<file path="config.mk">
export PLATFORM = ihp-sg13g2
export DESIGN_NAME = uart_tx_lfsr
export DESIGN_NICKNAME = d
export VERILOG_FILES = /design/src/rtl/uart_tx_lfsr.sv
export SDC_FILE = /design/constraint.sdc
export NUM_CORES = 1
export LEC_CHECK = 0
export BUFFER_PORTS_ARGS = -buffer_cell sg13g2_buf_2
export CORE_MARGIN = 20
export CORE_UTILIZATION = 50
export DETAILED_ROUTE_END_ITERATION = 16
export PLACE_DENSITY_LB_ADDON = 0.3
export SYNTH_ARGS = -nofsm -noshare
export SYNTH_HDL_FRONTEND = slang
export SYNTH_SLANG_ARGS = --single-unit
</file>
<file path="constraint.sdc">
create_clock -name clk -period 1.55 [get_ports clk]
set_input_delay 0.155 -clock clk [delete_from_list [all_inputs] [get_ports clk]]
set_output_delay 0.155 -clock clk [all_outputs]
set_load 0.01 [all_outputs]
</file>
<file path="src/rtl/uart_tx_lfsr.sv">
// -----------------------------------------------------------------------------
// uart_tx_lfsr
//
// Byte-oriented UART transmitter with a free-running 8-bit LFSR test-pattern
// generator. Bytes arrive over a valid/ready handshake and are serialised onto
// an idle-high line: start bit, 8 data bits LSB first, optional even parity
// bit, and a stop bit. Each bit lasts CLKS_PER_BIT clocks.
//
// The LFSR (x^8+x^6+x^5+x^4+1, Fibonacci, shifting left) advances on every
// clock edge outside reset. It is exposed on lfsr_data so it can be looped
// back into tx_data for link bring-up.
//
// Build option:
//   UART_TX_PARITY_EN  - when defined, an even-parity bit is sent between
//                        data bit 7 and the stop bit (11-bit frame).
//                        When undefined, the frame is plain 8N1 (10 bits).
//
// Ports:
//   clk            in   clock
//   rst            in   synchronous active-high reset
//   tx_data[7:0]   in   byte to send, sampled only at handshake
//   tx_data_valid  in   tx_data is valid
//   tx_data_ready  out  transmitter idle and able to accept a byte (registered)
//   UART_TX        out  serial line, idle high (registered)
//   lfsr_data[7:0] out  current LFSR state
// -----------------------------------------------------------------------------
module uart_tx_lfsr #(
  parameter int         CLK_FREQ     = 50_000_000,
  parameter int         BAUD_RATE    = 115200,
  parameter int         CLKS_PER_BIT = CLK_FREQ / BAUD_RATE,
  parameter logic [7:0] LFSR_SEED    = 8'h01
) (
  input  logic       clk,
  input  logic       rst,
  input  logic [7:0] tx_data,
  input  logic       tx_data_valid,
  output logic       tx_data_ready,
  output logic       UART_TX,
  output logic [7:0] lfsr_data
);

  localparam int               CNT_W    = $clog2(CLKS_PER_BIT);
  localparam logic [CNT_W-1:0] CNT_LAST = CNT_W'(CLKS_PER_BIT - 32'sd1);
  localparam logic [CNT_W-1:0] CNT_ONE  = CNT_W'(32'd1);
  localparam logic [CNT_W-1:0] CNT_ZERO = {CNT_W{1'b0}};
  // An all-zero seed would lock the LFSR, so it is replaced.
  localparam logic [7:0]       SEED_EFF = (LFSR_SEED == 8'h00) ? 8'h01 : LFSR_SEED;

  typedef enum logic [2:0] {
    ST_IDLE   = 3'd0,
    ST_START  = 3'd1,
    ST_DATA   = 3'd2,
`ifdef UART_TX_PARITY_EN
    ST_PARITY = 3'd3,
`endif
    ST_STOP   = 3'd4
  } state_t;

  // Next LFSR value: taps 7,5,4,3 fed back into bit 0.
  function automatic logic [7:0] lfsr_step(input logic [7:0] cur);
    return {cur[6:0], cur[7] ^ cur[5] ^ cur[4] ^ cur[3]};
  endfunction

`ifdef UART_TX_PARITY_EN
  // Even parity over a byte: 1 when the byte has an odd number of ones.
  function automatic logic even_parity(input logic [7:0] b);
    return ^b;
  endfunction
`endif

  state_t           state_r, state_s;
  logic [CNT_W-1:0] cnt_r, cnt_s;
  logic [2:0]       idx_r, idx_s;
  logic [7:0]       shreg_r, shreg_s;
  logic             tx_r, tx_s;
  logic             ready_r, ready_s;
  logic [7:0]       lfsr_r;
  logic             baud_done_s;

  assign UART_TX       = tx_r;
  assign tx_data_ready = ready_r;
  assign lfsr_data     = lfsr_r;

  // Free-running pattern generator.
  always_ff @(posedge clk) begin
    if (rst) begin
      lfsr_r <= SEED_EFF;
    end else begin
      lfsr_r <= lfsr_step(lfsr_r);
    end
  end

  // Next-state, counters and next output values. Outputs are derived from the
  // next state so the registered line changes on the same edge as the state.
  always_comb begin
    state_s     = state_r;
    cnt_s       = cnt_r;
    idx_s       = idx_r;
    shreg_s     = shreg_r;
    tx_s        = 1'b1;
    ready_s     = 1'b0;
    baud_done_s = (cnt_r == CNT_LAST);

    case (state_r)
      ST_IDLE: begin
        // ready_r guarantees the first post-reset edge cannot accept a byte.
        if (tx_data_valid && ready_r) begin
          state_s = ST_START;
          shreg_s = tx_data;
          cnt_s   = CNT_ZERO;
          idx_s   = 3'd0;
        end else begin
          cnt_s   = CNT_ZERO;
          idx_s   = 3'd0;
        end
      end
      ST_START: begin
        if (baud_done_s) begin
          state_s = ST_DATA;
          cnt_s   = CNT_ZERO;
          idx_s   = 3'd0;
        end else begin
          cnt_s   = cnt_r + CNT_ONE;
        end
      end
      ST_DATA: begin
        if (baud_done_s) begin
          cnt_s = CNT_ZERO;
          if (idx_r == 3'd7) begin
`ifdef UART_TX_PARITY_EN
            state_s = ST_PARITY;
`else
            state_s = ST_STOP;
`endif
            idx_s   = 3'd0;
          end else begin
            idx_s   = idx_r + 3'd1;
          end
        end else begin
          cnt_s = cnt_r + CNT_ONE;
        end
      end
`ifdef UART_TX_PARITY_EN
      ST_PARITY: begin
        if (baud_done_s) begin
          state_s = ST_STOP;
          cnt_s   = CNT_ZERO;
        end else begin
          cnt_s   = cnt_r + CNT_ONE;
        end
      end
`endif
      ST_STOP: begin
        if (baud_done_s) begin
          state_s = ST_IDLE;
          cnt_s   = CNT_ZERO;
        end else begin
          cnt_s   = cnt_r + CNT_ONE;
        end
      end
      default: begin
        state_s = ST_IDLE;
        cnt_s   = CNT_ZERO;
        idx_s   = 3'd0;
      end
    endcase

    case (state_s)
      ST_IDLE: begin
        tx_s    = 1'b1;
        ready_s = 1'b1;
      end
      ST_START: begin
        tx_s    = 1'b0;
      end
      ST_DATA: begin
        tx_s    = shreg_s[idx_s];
      end
`ifdef UART_TX_PARITY_EN
      ST_PARITY: begin
        tx_s    = even_parity(shreg_s);
      end
`endif
      ST_STOP: begin
        tx_s    = 1'b1;
      end
      default: begin
        tx_s    = 1'b1;
        ready_s = 1'b0;
      end
    endcase
  end

  // Transmitter state and registered outputs; reset aborts any frame.
  always_ff @(posedge clk) begin
    if (rst) begin
      state_r <= ST_IDLE;
      cnt_r   <= CNT_ZERO;
      idx_r   <= 3'd0;
      shreg_r <= 8'h00;
      tx_r    <= 1'b1;
      ready_r <= 1'b0;
    end else begin
      state_r <= state_s;
      cnt_r   <= cnt_s;
      idx_r   <= idx_s;
      shreg_r <= shreg_s;
      tx_r    <= tx_s;
      ready_r <= ready_s;
    end
  end

endmodule

</file>
==> summary.md, run 1 <==
| Metric | Value |
|---|---|
| Worst setup EP type | flop |
| Slew Viols, Final | 0 |
| Seq/Total Area, Yosys | approximately 52% |
| Max-fanout violation count | 0 |
| Htree depth | 3 |
| Part of the power in registers | slightly below 70% |
| Most common cell on crit path | a221oi_1 |
| Total power | 0.001709 W |
| Pleak | between 150 and 200 nW |
| Net Sw Frac | between 15 and 20% |
| Psw | 0.0002695 W |
| Vias | 1334 |
| #FFs+latches synth | 33 |
| Clk buf depth | 2 |
| Synth area leader | dfrbpq_1 |
| Clock Sinks | 33 |
| # Taps | 0 |
| Cells after Synth | 184 |
| Final hold vios | 0 |
| # placed instances | 239 |
| DRC | 0 |
| RSZ-0062 raised after global routing | no |
| Hold crit path type | in2reg |
| Worst-Skew Late Latency | around 0.22 ns |
| Period utilization | between 90% and 100% |
| Top FF cell, synth | dfrbpq_1 |
| Final non-filler cell total | 256 |
| Root Driver | buf_4 |
| Status | complete, no violations |
| Gr ovfl total | 0 |
| Number of routed nets with antenna violations | 0 |
| DP Area | 3511 sq um |
| Die Ht | about 120 microns |
| Critical Path AT | ~1.5 ns |
| Pwr/cell area | ~460 nW/um^2 |
| CTS tree | done |
| Skew final | 0.005814 ns |
| Design area | approximately 3700 sq um |
| Syn_area_per_cell | 16.94 sq um |
| Core area | around 6000 sq um |
| Setup TNS | 0 ns |
| Worst EP required | around 1.7 ns |
| Largest net degree at the start of global routing | 9 |
| Fmax | about 700 MHz |
| Clock share of power | 25.4% |
| Final setup violation count | 0 |
| Main area contributors after synthesis | dfrbpq_1 52%, nand2_1 5.1%, nor2_1 3.7% |
| Tightest Pin Transition | roughly 0.18 ns |
| Area Growth Syn to Fin | 18.34% |
| Worst Path Max Fanout | 5 |
| FP Rows | 20 |
| Startpoint type of the worst setup path | flop |
| Period minus WS final | about 1.4 ns |
| Starting density of the core | between 50 and 60% |
| Ports | 21 |
| WL final | 4.819 mm |
| First-pass GRT wire length | between 8 and 9 mm |
| Family with the most delay on the worst path | simple AND/OR/NAND/NOR gates |
| Power Internal | 0.001439 W |
| Vias in the first global route | between 1000 and 1500 |
| Vias/cell | around 5.2 |
| GR Util All Layers | under 10% |
| Yosys cell types | 28 |
| Die width | approximately 120 microns |
| Yosys warnings | 1 |
| Worst path max stage delay | around 0.21 ns |
| First-pass iteration count of the detailed router | 4 |
| Post-synth top cells | 33 x dfrbpq_1, 22 x nand2_1, 16 x nor2_1 |
| CTS buffer count | 9 |
| Antenna cells | 0 |
| Starting DRT DRC Count | 37 |
| Rel. slew slack | between 90% and 100% |
| Slowest cell on the critical path | dfrbpq_1 |
| Most common cell in the netlist | dfrbpq_1 |
| HPWL after DPL | about 3.8 mm |
| Final core utilization | 61.98% |
| Share of cells above drive strength 1 | 13.67% |
| Share of the synthesized area in the top cell type | 51.86% |
| Final nets | ~260 |
| Hold Buf Count CTS | 0 |
| Routed len/inst | 18.82 microns |
| Initial antenna violation count | 0 |
| Global placement routability congestion | approximately 0.49 |
| Port buffer count | 20 |
| Post-synthesis cell area | around 3100 sq um |
| Clk slew on worst S/H paths | roughly 0.040 ns |
| Crit path buf inv count | 1 |
| Worst setup path category | reg2reg |
| Max Cap Violations | 0 |
| Crit-path cells | and4_1 > nand4_1 > and2_1 > a221oi_1 > buf_2 > mux2_1 > a221oi_1 > o21ai_1 |
| Comb power frac | approximately 5.3% |
| Die ar. | roughly 14000 sq um |
| VDD IR-drop max | around 3.5 mV |
==> sequential cells by signal, summed over array words and instances, names as in the netlist <==
register and count:
UART_TX 1, cnt_r 9, idx_r 3, lfsr_data 8, shreg_r 8, state_r 3, tx_data_ready 1
==> per-layer routing <==
| layer | routed length [microns] | up-vias | global-route usage [%] |
|---|---|---|---|
| Metal1 | - | 756 | - |
| Metal4 | 50 | 0 | 0 |
| Metal2 | 2669 | 567 | 13.30 |
| Metal5 | 0 | - | 0 |
| Metal3 | 2099 | 11 | 7.981 |
==> final timing paths <==
check          startpoint           end  slack, ns  cells after the start
max              cnt_r[7]       UART_TX       0.11                      8
min            tx_data[4]    shreg_r[4]       0.10                      3
max reg2reg      cnt_r[7]       UART_TX       0.11                      8
min reg2reg  lfsr_data[6]  lfsr_data[7]       0.27                      1
==> final cells by class <==
cell class                 count  area (sq um)
multi-input combinational    133          1341
fill                         321          2263
sequential                    33          1617
inverter                       7         38.10
tie                           33         239.5
clock buffer                   9         130.6
clock inverter                 7         38.10
timing repair buffer          34         284.9
==> worst min-delay path: stages <==
cell and delay (ns):
buf_2 0.06, nand2_1 0.03, a21oi_1 0.05
==> cell families after synthesis <==
kind of cell           after synthesis  share of synthesized area (%)
AO/OA/AOI/OAI                       23                          7.509
XOR/XNOR                            12                          5.588
buffers and inverters               17                          4.889
flip-flops                          33                          51.86
multiplexers                         4                          2.328
other                                1                         0.2328
AND/OR/NAND/NOR                     94                          27.59
==> through the flow <==
stage / setup slack, ns / hold WS (ns)
4_1_cts: 0.03869 / 0.09669
6_report: 0.1144 / 0.1035
3_3_place_gp: 0.09860 / 0.2602
2_1_floorplan: 0.1956 / 0.2518
3_5_place_dp: 0.05636 / 0.2633
5_1_grt: 0.009937 / 0.09343
==> repair_timing <==
action                                  CTS  global route
setup buffers                             0             1
endpoints found under the setup margin    0             1
resized for setup                         0             1
==> power by group through the flow <==
stage / Sequential (W) / Clock [W] / Combinational [W]
2_1_floorplan: 0.00120 / 0 / 0.0000570
3_3_place_gp: 0.00120 / 0 / 0.0000886
3_5_place_dp: 0.00120 / 0 / 0.0000903
4_1_cts: 0.00118 / 0.000448 / 0.0000907
5_1_grt: 0.00118 / 0.000482 / 0.000102
6_report: 0.00118 / 0.000434 / 0.0000909
==> layout by cell type (no fill, tap or decap), drive strengths merged <==
cell / count
a21o: 1
a21oi: 11
a221oi: 4
and2: 6
and3: 1
and4: 7
buf: 43
dfrbpq: 33
inv: 14
mux2: 4
nand2: 22
nand2b: 7
nand3: 9
nand4: 6
nor2: 19
nor2b: 11
nor3: 4
nor4: 1
o21ai: 7
or2: 1
tiehi: 33
xnor2: 7
xor2: 5
Note: power is estimated with default switching activity, not from simulation.
==> inputs of run 2 (changes only) <==
--- a/config.mk
+++ b/config.mk
@@ -5,6 +5,7 @@
 export SDC_FILE = /design/constraint.sdc
 export NUM_CORES = 1
 export LEC_CHECK = 0
+export ABC_AREA = 1
 export BUFFER_PORTS_ARGS = -buffer_cell sg13g2_buf_2
 export CORE_MARGIN = 20
 export CORE_UTILIZATION = 50
==> run 2 against run 1 <==
Net effect:
- count of clock-buffer cells in the layout stayed put
- utilization rose by 2.2 points
- cell count shrank 0.39%
- fmax increased by 1.1%
- clock power hardly changed
- setup slack better by 0.016 ns
- routed wire length decreased by 14%
- area after synthesis decreased by 7.7%
- critical path depth up 3
- sequential share of layout area increased by 2.7 points
- global-route usage shrank 0.39 points
- critical path type unchanged
- critical endpoint unchanged
==> summary.md, run 2 <==
| Metric | Value |
|---|---|
| Hold Startpoint | rst (was tx_data[4]) |
| First-pass iteration count of the detailed router | 4 (unchanged) |
| Die width | 115.9 microns (was 119.0 microns) |
| Syn_area_per_cell | 15.55 sq um (was 16.94 sq um) |
| Die ar. | 13420 sq um (was 14150 sq um) |
| Resized cells post-CTS | 0 (unchanged) |
| R2R Setup Slk | 0.13 ns (was 0.11 ns) |
| Setup TNS | 0 ns (unchanged) |
| Largest net degree at the start of global routing | 9 (unchanged) |
| Starting DRT DRC Count | 28 (was 37) |
| Number of routed nets with antenna violations | 0 (unchanged) |
| Simple-gate portion of the synthesized area | 30.58% (was 27.59%) |
| Share of cells above drive strength 1 | 15.29% (was 13.67%) |
| RSZ-0062 raised after global routing | no (unchanged) |
| Critical Path AT | 1.53 ns (was 1.54 ns) |
| Total power | 0.001722 W (was 0.001709 W) |
| Antenna cells | 0 (unchanged) |
| Routed len/inst | 16.25 microns (was 18.82 microns) |
| Main combinational cell family by area after synthesis | simple AND/OR/NAND/NOR gates (unchanged) |
| GR Util All Layers | 4.760% (was 5.148%) |
| Clock Sinks | 33 (unchanged) |
| Vias in the first global route | 1272 (was 1421) |
| Worst Reg-to-Reg Cells | 11 (was 8) |
| Worst slack, placed | 0.1736 ns (was 0.05636 ns) |
| Port buffer count | 20 (unchanged) |
| Global placement routability congestion | 0.4937 (was 0.4859) |
| Pwr/cell area | 495.7 nW/um^2 (was 463.2 nW/um^2) |
| Gr ovfl total | 0 (unchanged) |
| Multi-input gate area | 1100 sq um (was 1341 sq um) |
| Slew Viols, Final | 0 (unchanged) |
| Vias/cell | 4.867 (was 5.211) |
| Post-synth top cells | 33 x dfrbpq_1, 28 x nor2_1, 21 x nand2_1 (was 33 x dfrbpq_1, 22 x nand2_1, 16 x nor2_1) |
| Startpoint type of the worst setup path | flop (unchanged) |
| #FFs+latches synth | 33 (unchanged) |
| Synth area leader | dfrbpq_1 (unchanged) |
| Yosys cell types | 24 (was 28) |
| Rel. slew slack | 89.09% (was 92.98%) |
| Initial antenna violation count | 0 (unchanged) |
| Final hold vios | 0 (unchanged) |
| First-pass GRT wire length | 6.984 mm (was 8.006 mm) |
| VDD IR-drop max | 3.128 mV (was 3.544 mV) |
| Worst Path Max Fanout | 6 (was 5) |
| Hold crit path type | in2reg (unchanged) |
| DRC | 0 (unchanged) |
| Xor-xnor portion of the synthesized cell area | 1.513% (was 5.588%) |
| Starting density of the core | 53.17% (was 52.38%) |
| FP Rows | 19 (was 20) |
| Max reg flops | 9 (unchanged) |
| HPWL after DPL | 3.265 mm (was 3.817 mm) |
| Period utilization | 91.58% (was 92.62%) |
| Top FF cell, synth | dfrbpq_1 (unchanged) |
| Most common cell in the netlist | dfrbpq_1 (unchanged) |
| Skew final | 0.004383 ns (was 0.005814 ns) |
| Slowest cell on the critical path | nand3_1 (was dfrbpq_1) |
| Core area | 5412 sq um (was 5951 sq um) |
| Worst-Skew Late Latency | 0.22 ns (about the same) |
| CTS buffer count | 9 (unchanged) |
| Status | complete, no violations (unchanged) |
| Crit path from | cnt_r[5] (was cnt_r[7]) |
| Total area of sequential cells | 1617 sq um (unchanged) |
| Area Growth Syn to Fin | 20.68% (was 18.34%) |
| Final WS setup | 0.1305 ns (was 0.1144 ns) |
| Hold Buf Count CTS | 0 (unchanged) |
| Hold_ws | 0.1642 ns (was 0.1035 ns) |
| Setup Fix Bufs, Post-CTS | 0 (unchanged) |
| Final setup violation count | 0 (unchanged) |
| Period minus WS final | 1.419 ns (was 1.436 ns) |
| Cells after Synth | 185 (was 184) |
| Most common cell on crit path | nand3_1 (was a221oi_1) |
| Reg-to-reg startpoint | cnt_r[5] (was cnt_r[7]) |
| Worst setup EP type | flop (unchanged) |
| Htree depth | 3 (unchanged) |
| Max Cap Violations | 0 (unchanged) |
| Clk slew on worst S/H paths | 0.04 ns (about the same) |
| R2R Path End | UART_TX (unchanged) |
| Critical Path Sink | UART_TX (unchanged) |
| Worst setup path category | reg2reg (unchanged) |
| # Taps | 0 (unchanged) |
| Fill count | 293 (was 321) |
| Most frequent cells in the layout | 33 x dfrbpq_1, 33 x tiehi, 28 x nor2_1, 25 x inv_1, 21 x nand2_1 (was 33 x dfrbpq_1, 33 x tiehi, 22 x nand2_1, 21 x buf_2, 16 x nor2_1) |
| Max-fanout violation count | 0 (unchanged) |
| Yosys warnings | 1 (unchanged) |
| Crit-path cells | nand2_2 > nor2_2 > nand3_1 > inv_2 > nand3_1 > nand2_2 > nand2_1 > nand3_1 > nand3_1 > nand3_1 > nand2_1 (was and4_1 > nand4_1 > and2_1 > a221oi_1 > buf_2 > mux2_1 > a221oi_1 > o21ai_1) |
| Ports | 21 (unchanged) |
| Post-synthesis mux area share | 0% (was 2.328%) |
| Most flop-heavy register | cnt_r (unchanged) |
| Main area contributors after synthesis | dfrbpq_1 56%, nor2_1 7.1%, nand2_1 5.3% (was dfrbpq_1 52%, nand2_1 5.1%, nor2_1 3.7%) |
| Root Driver | buf_4 (unchanged) |
| Tightest Pin Transition | 0.2735 ns (was 0.1759 ns) |
| Seq/Total Area, Yosys | 56.18% (was 51.86%) |
| Share of the synthesized area in the top cell type | 56.18% (was 51.86%) |
| Vias | 1241 (was 1334) |
| Die Ht | 115.9 microns (was 119.0 microns) |
| Final nets | 261 (was 262) |
| Compound-gate portion of the synthesized area | 6.114% (was 7.509%) |
| CTS tree | done (unchanged) |
| Clk buf depth | 2 (unchanged) |
| Worst EP required | 1.66 ns (was 1.65 ns) |
| WL final | 4.145 mm (was 4.819 mm) |
| Fmax | 704.5 MHz (was 696.6 MHz) |
| Post-synthesis cell area | 2878 sq um (was 3117 sq um) |
| Pleak | 132.7 nW (was 154.7 nW) |
| Worst path max stage delay | 0.24 ns (was 0.21 ns) |
-- run 2: metal layers --
metal,vias up,routed length (microns),track usage (%)
Metal2,513,2264,12.15
Metal4,0,35,0
Metal1,720,-,-
Metal3,8,1845,7.477
Metal5,-,0,0
-- run 2: kinds of logic (layout without fill, tap and decap cells) --
kind of cell    count (synthesis)  in the layout
flops                          33             33
buf+inv                        25             63
compound gates                 19             19
xor+xnor                        3              3
simple gates                  104            104
other cells                     1             33
-- run 2: metrics by stage --
step                utilization [%]  cells  area, sq um
floorplan                         -    217         3110
global placement              61.05    239         3304
detailed placement            61.05    239         3304
CTS                           64.16    255         3473
global route                  64.16    255         3473
finish                        64.16    255         3473
-- run 2: cell type report --
type                       instances  share of cell area, %
sequential                        33                  46.55
multi-input combinational        126                  31.66
tie                               33                  6.897
timing repair buffer              26                  6.479
clock buffer                       9                  3.762
inverter                          21                  3.553
clock inverter                     7                  1.097
-- run 2: how the worst min path moves through the flow --
| stage | end | slack (ns) | cells after the start |
|---|---|---|---|
| detailed placement | lfsr_data[3] | 0.27 | 1 |
| global route | tx_data_ready | 0.17 | 3 |
| floorplan | lfsr_data[0] | 0.26 | 2 |
| finish | tx_data_ready | 0.16 | 3 |
| CTS | shreg_r[1] | 0.17 | 3 |
| global placement | lfsr_data[7] | 0.26 | 1 |
-- run 2: power by group --
group / internal [W] / switching (W) / total, W
combinational: 0.0000416 / 0.0000565 / 0.0000982
sequential: 0.00118 / 0.00000750 / 0.00119
clock: 0.000226 / 0.000206 / 0.000432
total: 0.00145 / 0.000270 / 0.00172
-- run 2: worst max-delay path, delay by kind of cell, from the launching register on --
family,cells,cell delay (ns)
buf+inv,1,0.07
flops,1,0.22
simple gates,10,1.02
==> inputs of run 3 (changes only) <==
--- a/config.mk
+++ b/config.mk
@@ -10,6 +10,7 @@
 export CORE_MARGIN = 20
 export CORE_UTILIZATION = 50
 export DETAILED_ROUTE_END_ITERATION = 16
+export MAX_ROUTING_LAYER = Metal4
 export PLACE_DENSITY_LB_ADDON = 0.3
 export SYNTH_ARGS = -nofsm -noshare
 export SYNTH_HDL_FRONTEND = slang
==> constraint.sdc (replaced) <==
create_clock -name clk -period 1.55 [get_ports clk]
set_input_delay 0.31 -clock clk [delete_from_list [all_inputs] [get_ports clk]]
set_output_delay 0.31 -clock clk [all_outputs]
set_load 0.01 [all_outputs]
==> run 3 against run 2 <==
Net effect:
- setup slack improved by 0.036 ns
- die area unchanged
- critical path depth unchanged
- first-iteration DRC count decreased by 3.6%
- critical path type unchanged
- cell count is the same
- highest routed layer unchanged
- clock skew increased by 0.0024 ns
- sequential share of layout area unchanged
- clock power about the same
==> summary.md, run 3 (same netlist as run 2, synthesis figures left out) <==
| Metric | Value |
|---|---|
| Gr ovfl total | 0 (unchanged) |
| Net Sw Frac | 15.80% (was 15.69%) |
| Rel. slew slack | 89.34% (was 89.09%) |
| Pleak | 133.9 nW (was 132.7 nW) |
| Max Cap Violations | 0 (unchanged) |
| Starting DRT DRC Count | 27 (was 28) |
| Die width | 115.9 microns (unchanged) |
| Core area | 5412 sq um (unchanged) |
| First-pass GRT wire length | 7.171 mm (was 6.984 mm) |
| Resized cells post-CTS | 0 (unchanged) |
| Die ar. | 13420 sq um (unchanged) |
| Final setup violation count | 0 (unchanged) |
| Clk buf depth | 2 (unchanged) |
| Tightest Pin Transition | 0.2673 ns (was 0.2735 ns) |
| Psw | 0.0002725 W (was 0.0002702 W) |
| Critical Path AT | 1.48 ns (was 1.53 ns) |
| Vias | 1216 (was 1241) |
| Initial antenna violation count | 0 (unchanged) |
| Crit path from | cnt_r[0] (was cnt_r[5]) |
| Design area | 3473 sq um (unchanged) |
| Hold Buf Count CTS | 0 (unchanged) |
| Crit path buf inv count | 1 (unchanged) |
| First-pass iteration count of the detailed router | 4 (unchanged) |
| Final WS setup | 0.1668 ns (was 0.1305 ns) |
| Total power | 0.001724 W (was 0.001722 W) |
| Root Driver | buf_4 (unchanged) |
| VDD IR-drop max | 5.000 mV (was 3.128 mV) |
| Crit-path cells | nand2_2 > nor2_2 > nand3_1 > inv_2 > nand3_1 > nand2_2 > nand2_1 > nand3_1 > nand3_1 > nand3_1 > nand2_1 (unchanged) |
| Clk slew on worst S/H paths | 0.04 ns (about the same) |
| DRC | 0 (unchanged) |
| Period minus WS final | 1.383 ns (was 1.419 ns) |
| Hold Startpoint | rst (unchanged) |
| Family with the most delay on the worst path | simple AND/OR/NAND/NOR gates (unchanged) |
| Most flop-heavy register | cnt_r (unchanged) |
| Area Growth Syn to Fin | 20.68% (unchanged) |
| Pwr/cell area | 496.4 nW/um^2 (was 495.7 nW/um^2) |
| Max-fanout violation count | 0 (unchanged) |
| Share of cells above drive strength 1 | 15.29% (unchanged) |
| DP Area | 3304 sq um (unchanged) |
| Clock share of power | 25.1% (about the same) |
| Routed len/inst | 16.52 microns (was 16.25 microns) |
| Setup Fix Bufs, Post-CTS | 0 (unchanged) |
| Htree depth | 3 (unchanged) |
| Power Internal | 0.001451 W (about the same) |
| Slowest cell on the critical path | nand3_1 (unchanged) |
| Global placement routability congestion | 0.6116 (was 0.4937) |
| WL final | 4.213 mm (was 4.145 mm) |
| Port buffer count | 20 (unchanged) |
| Worst slack, placed | 0.09002 ns (was 0.1736 ns) |
| Total area of sequential cells | 1617 sq um (unchanged) |
| Worst path max stage delay | 0.24 ns (about the same) |
| Part of the power in registers | 69.1% (was 69.2%) |
| Multi-input gate area | 1100 sq um (unchanged) |
| Fill count | 299 (was 293) |
| Worst setup EP type | flop (unchanged) |
| CTS tree | done (unchanged) |
| # Taps | 0 (unchanged) |
| Reg-to-reg startpoint | cnt_r[0] (was cnt_r[5]) |
| GR Util All Layers | 6.618% (was 4.760%) |
| Max reg flops | 9 (unchanged) |
| Largest net degree at the start of global routing | 9 (unchanged) |
| Vias/cell | 4.769 (was 4.867) |
| Hold crit path type | in2reg (unchanged) |
| CTS buffer count | 9 (unchanged) |
| Most frequent cells in the layout | 33 x dfrbpq_1, 33 x tiehi, 28 x nor2_1, 25 x inv_1, 21 x nand2_1 (unchanged) |
| Final nets | 261 (unchanged) |
| Clock Sinks | 33 (unchanged) |
| Worst Path Max Fanout | 6 (unchanged) |
| Worst EP required | 1.65 ns (was 1.66 ns) |
| Final hold vios | 0 (unchanged) |
| Starting density of the core | 53.17% (unchanged) |
| Slew Viols, Final | 0 (unchanged) |
| FP Rows | 19 (unchanged) |
| HPWL after DPL | 3.362 mm (was 3.265 mm) |
| Antenna cells | 0 (unchanged) |
| Comb power frac | 5.8% (was 5.7%) |
| Worst-Skew Late Latency | 0.22 ns (about the same) |
| Worst setup path category | reg2reg (unchanged) |
| Skew final | 0.006777 ns (was 0.004383 ns) |
| Most common cell on crit path | nand3_1 (unchanged) |
| Period utilization | 89.24% (was 91.58%) |
| Number of routed nets with antenna violations | 0 (unchanged) |
| Status | complete, no violations (unchanged) |
| Fmax | 723.0 MHz (was 704.5 MHz) |
| Die Ht | 115.9 microns (unchanged) |
| RSZ-0062 raised after global routing | no (unchanged) |
| Ports | 21 (unchanged) |
| Startpoint type of the worst setup path | flop (unchanged) |
| Vias in the first global route | 1314 (was 1272) |
| Setup TNS | 0 ns (unchanged) |
[run 3: cell counts in the layout (fill, tap and decap cells not counted)]
Identical to the previous run, type by type.
[run 3: stage by stage]
step	utilization, %	std cells	hold slack [ns]
after global placement	61.05	239	0.2649
after detailed placement	61.05	239	0.2653
after CTS	64.16	255	0.2402
final	64.16	255	0.2454
after floorplan	-	217	0.2721
after global routing	64.16	255	0.2323
[run 3: cell type report]
cell class	instances	area share, %
repair buffers	26	6.479
clock buffers	9	3.762
inverters	21	3.553
multi-input cells	126	31.66
clock inverters	7	1.097
tie cells	33	6.897
flip-flops and latches	33	46.55
[run 3: final timing paths]
kind,cells after the start,end,slack (ns)
min reg2reg,1,lfsr_data[7],0.27
max,11,UART_TX,0.17
min,2,lfsr_data[7],0.25
max reg2reg,11,UART_TX,0.17
[run 3: routing by layer]
| layer | wire length [microns] | track usage (%) | part of all wire (%) |
|---|---|---|---|
| Metal5 | 0 | - | 0 |
| Metal4 | 88 | 0 | 2.1 |
| Metal3 | 1837 | 7.529 | 44 |
| Metal2 | 2287 | 12.01 | 54 |
[run 3: power by group through the flow]
stage          combinational [W]  sequential, W  clock (W)
2_1_floorplan          0.0000653        0.00120          0
3_3_place_gp           0.0000970        0.00120          0
3_5_place_dp           0.0000994        0.00121          0
4_1_cts                 0.000100        0.00119   0.000449
5_1_grt                 0.000113        0.00119   0.000481
6_report               0.0000999        0.00119   0.000432
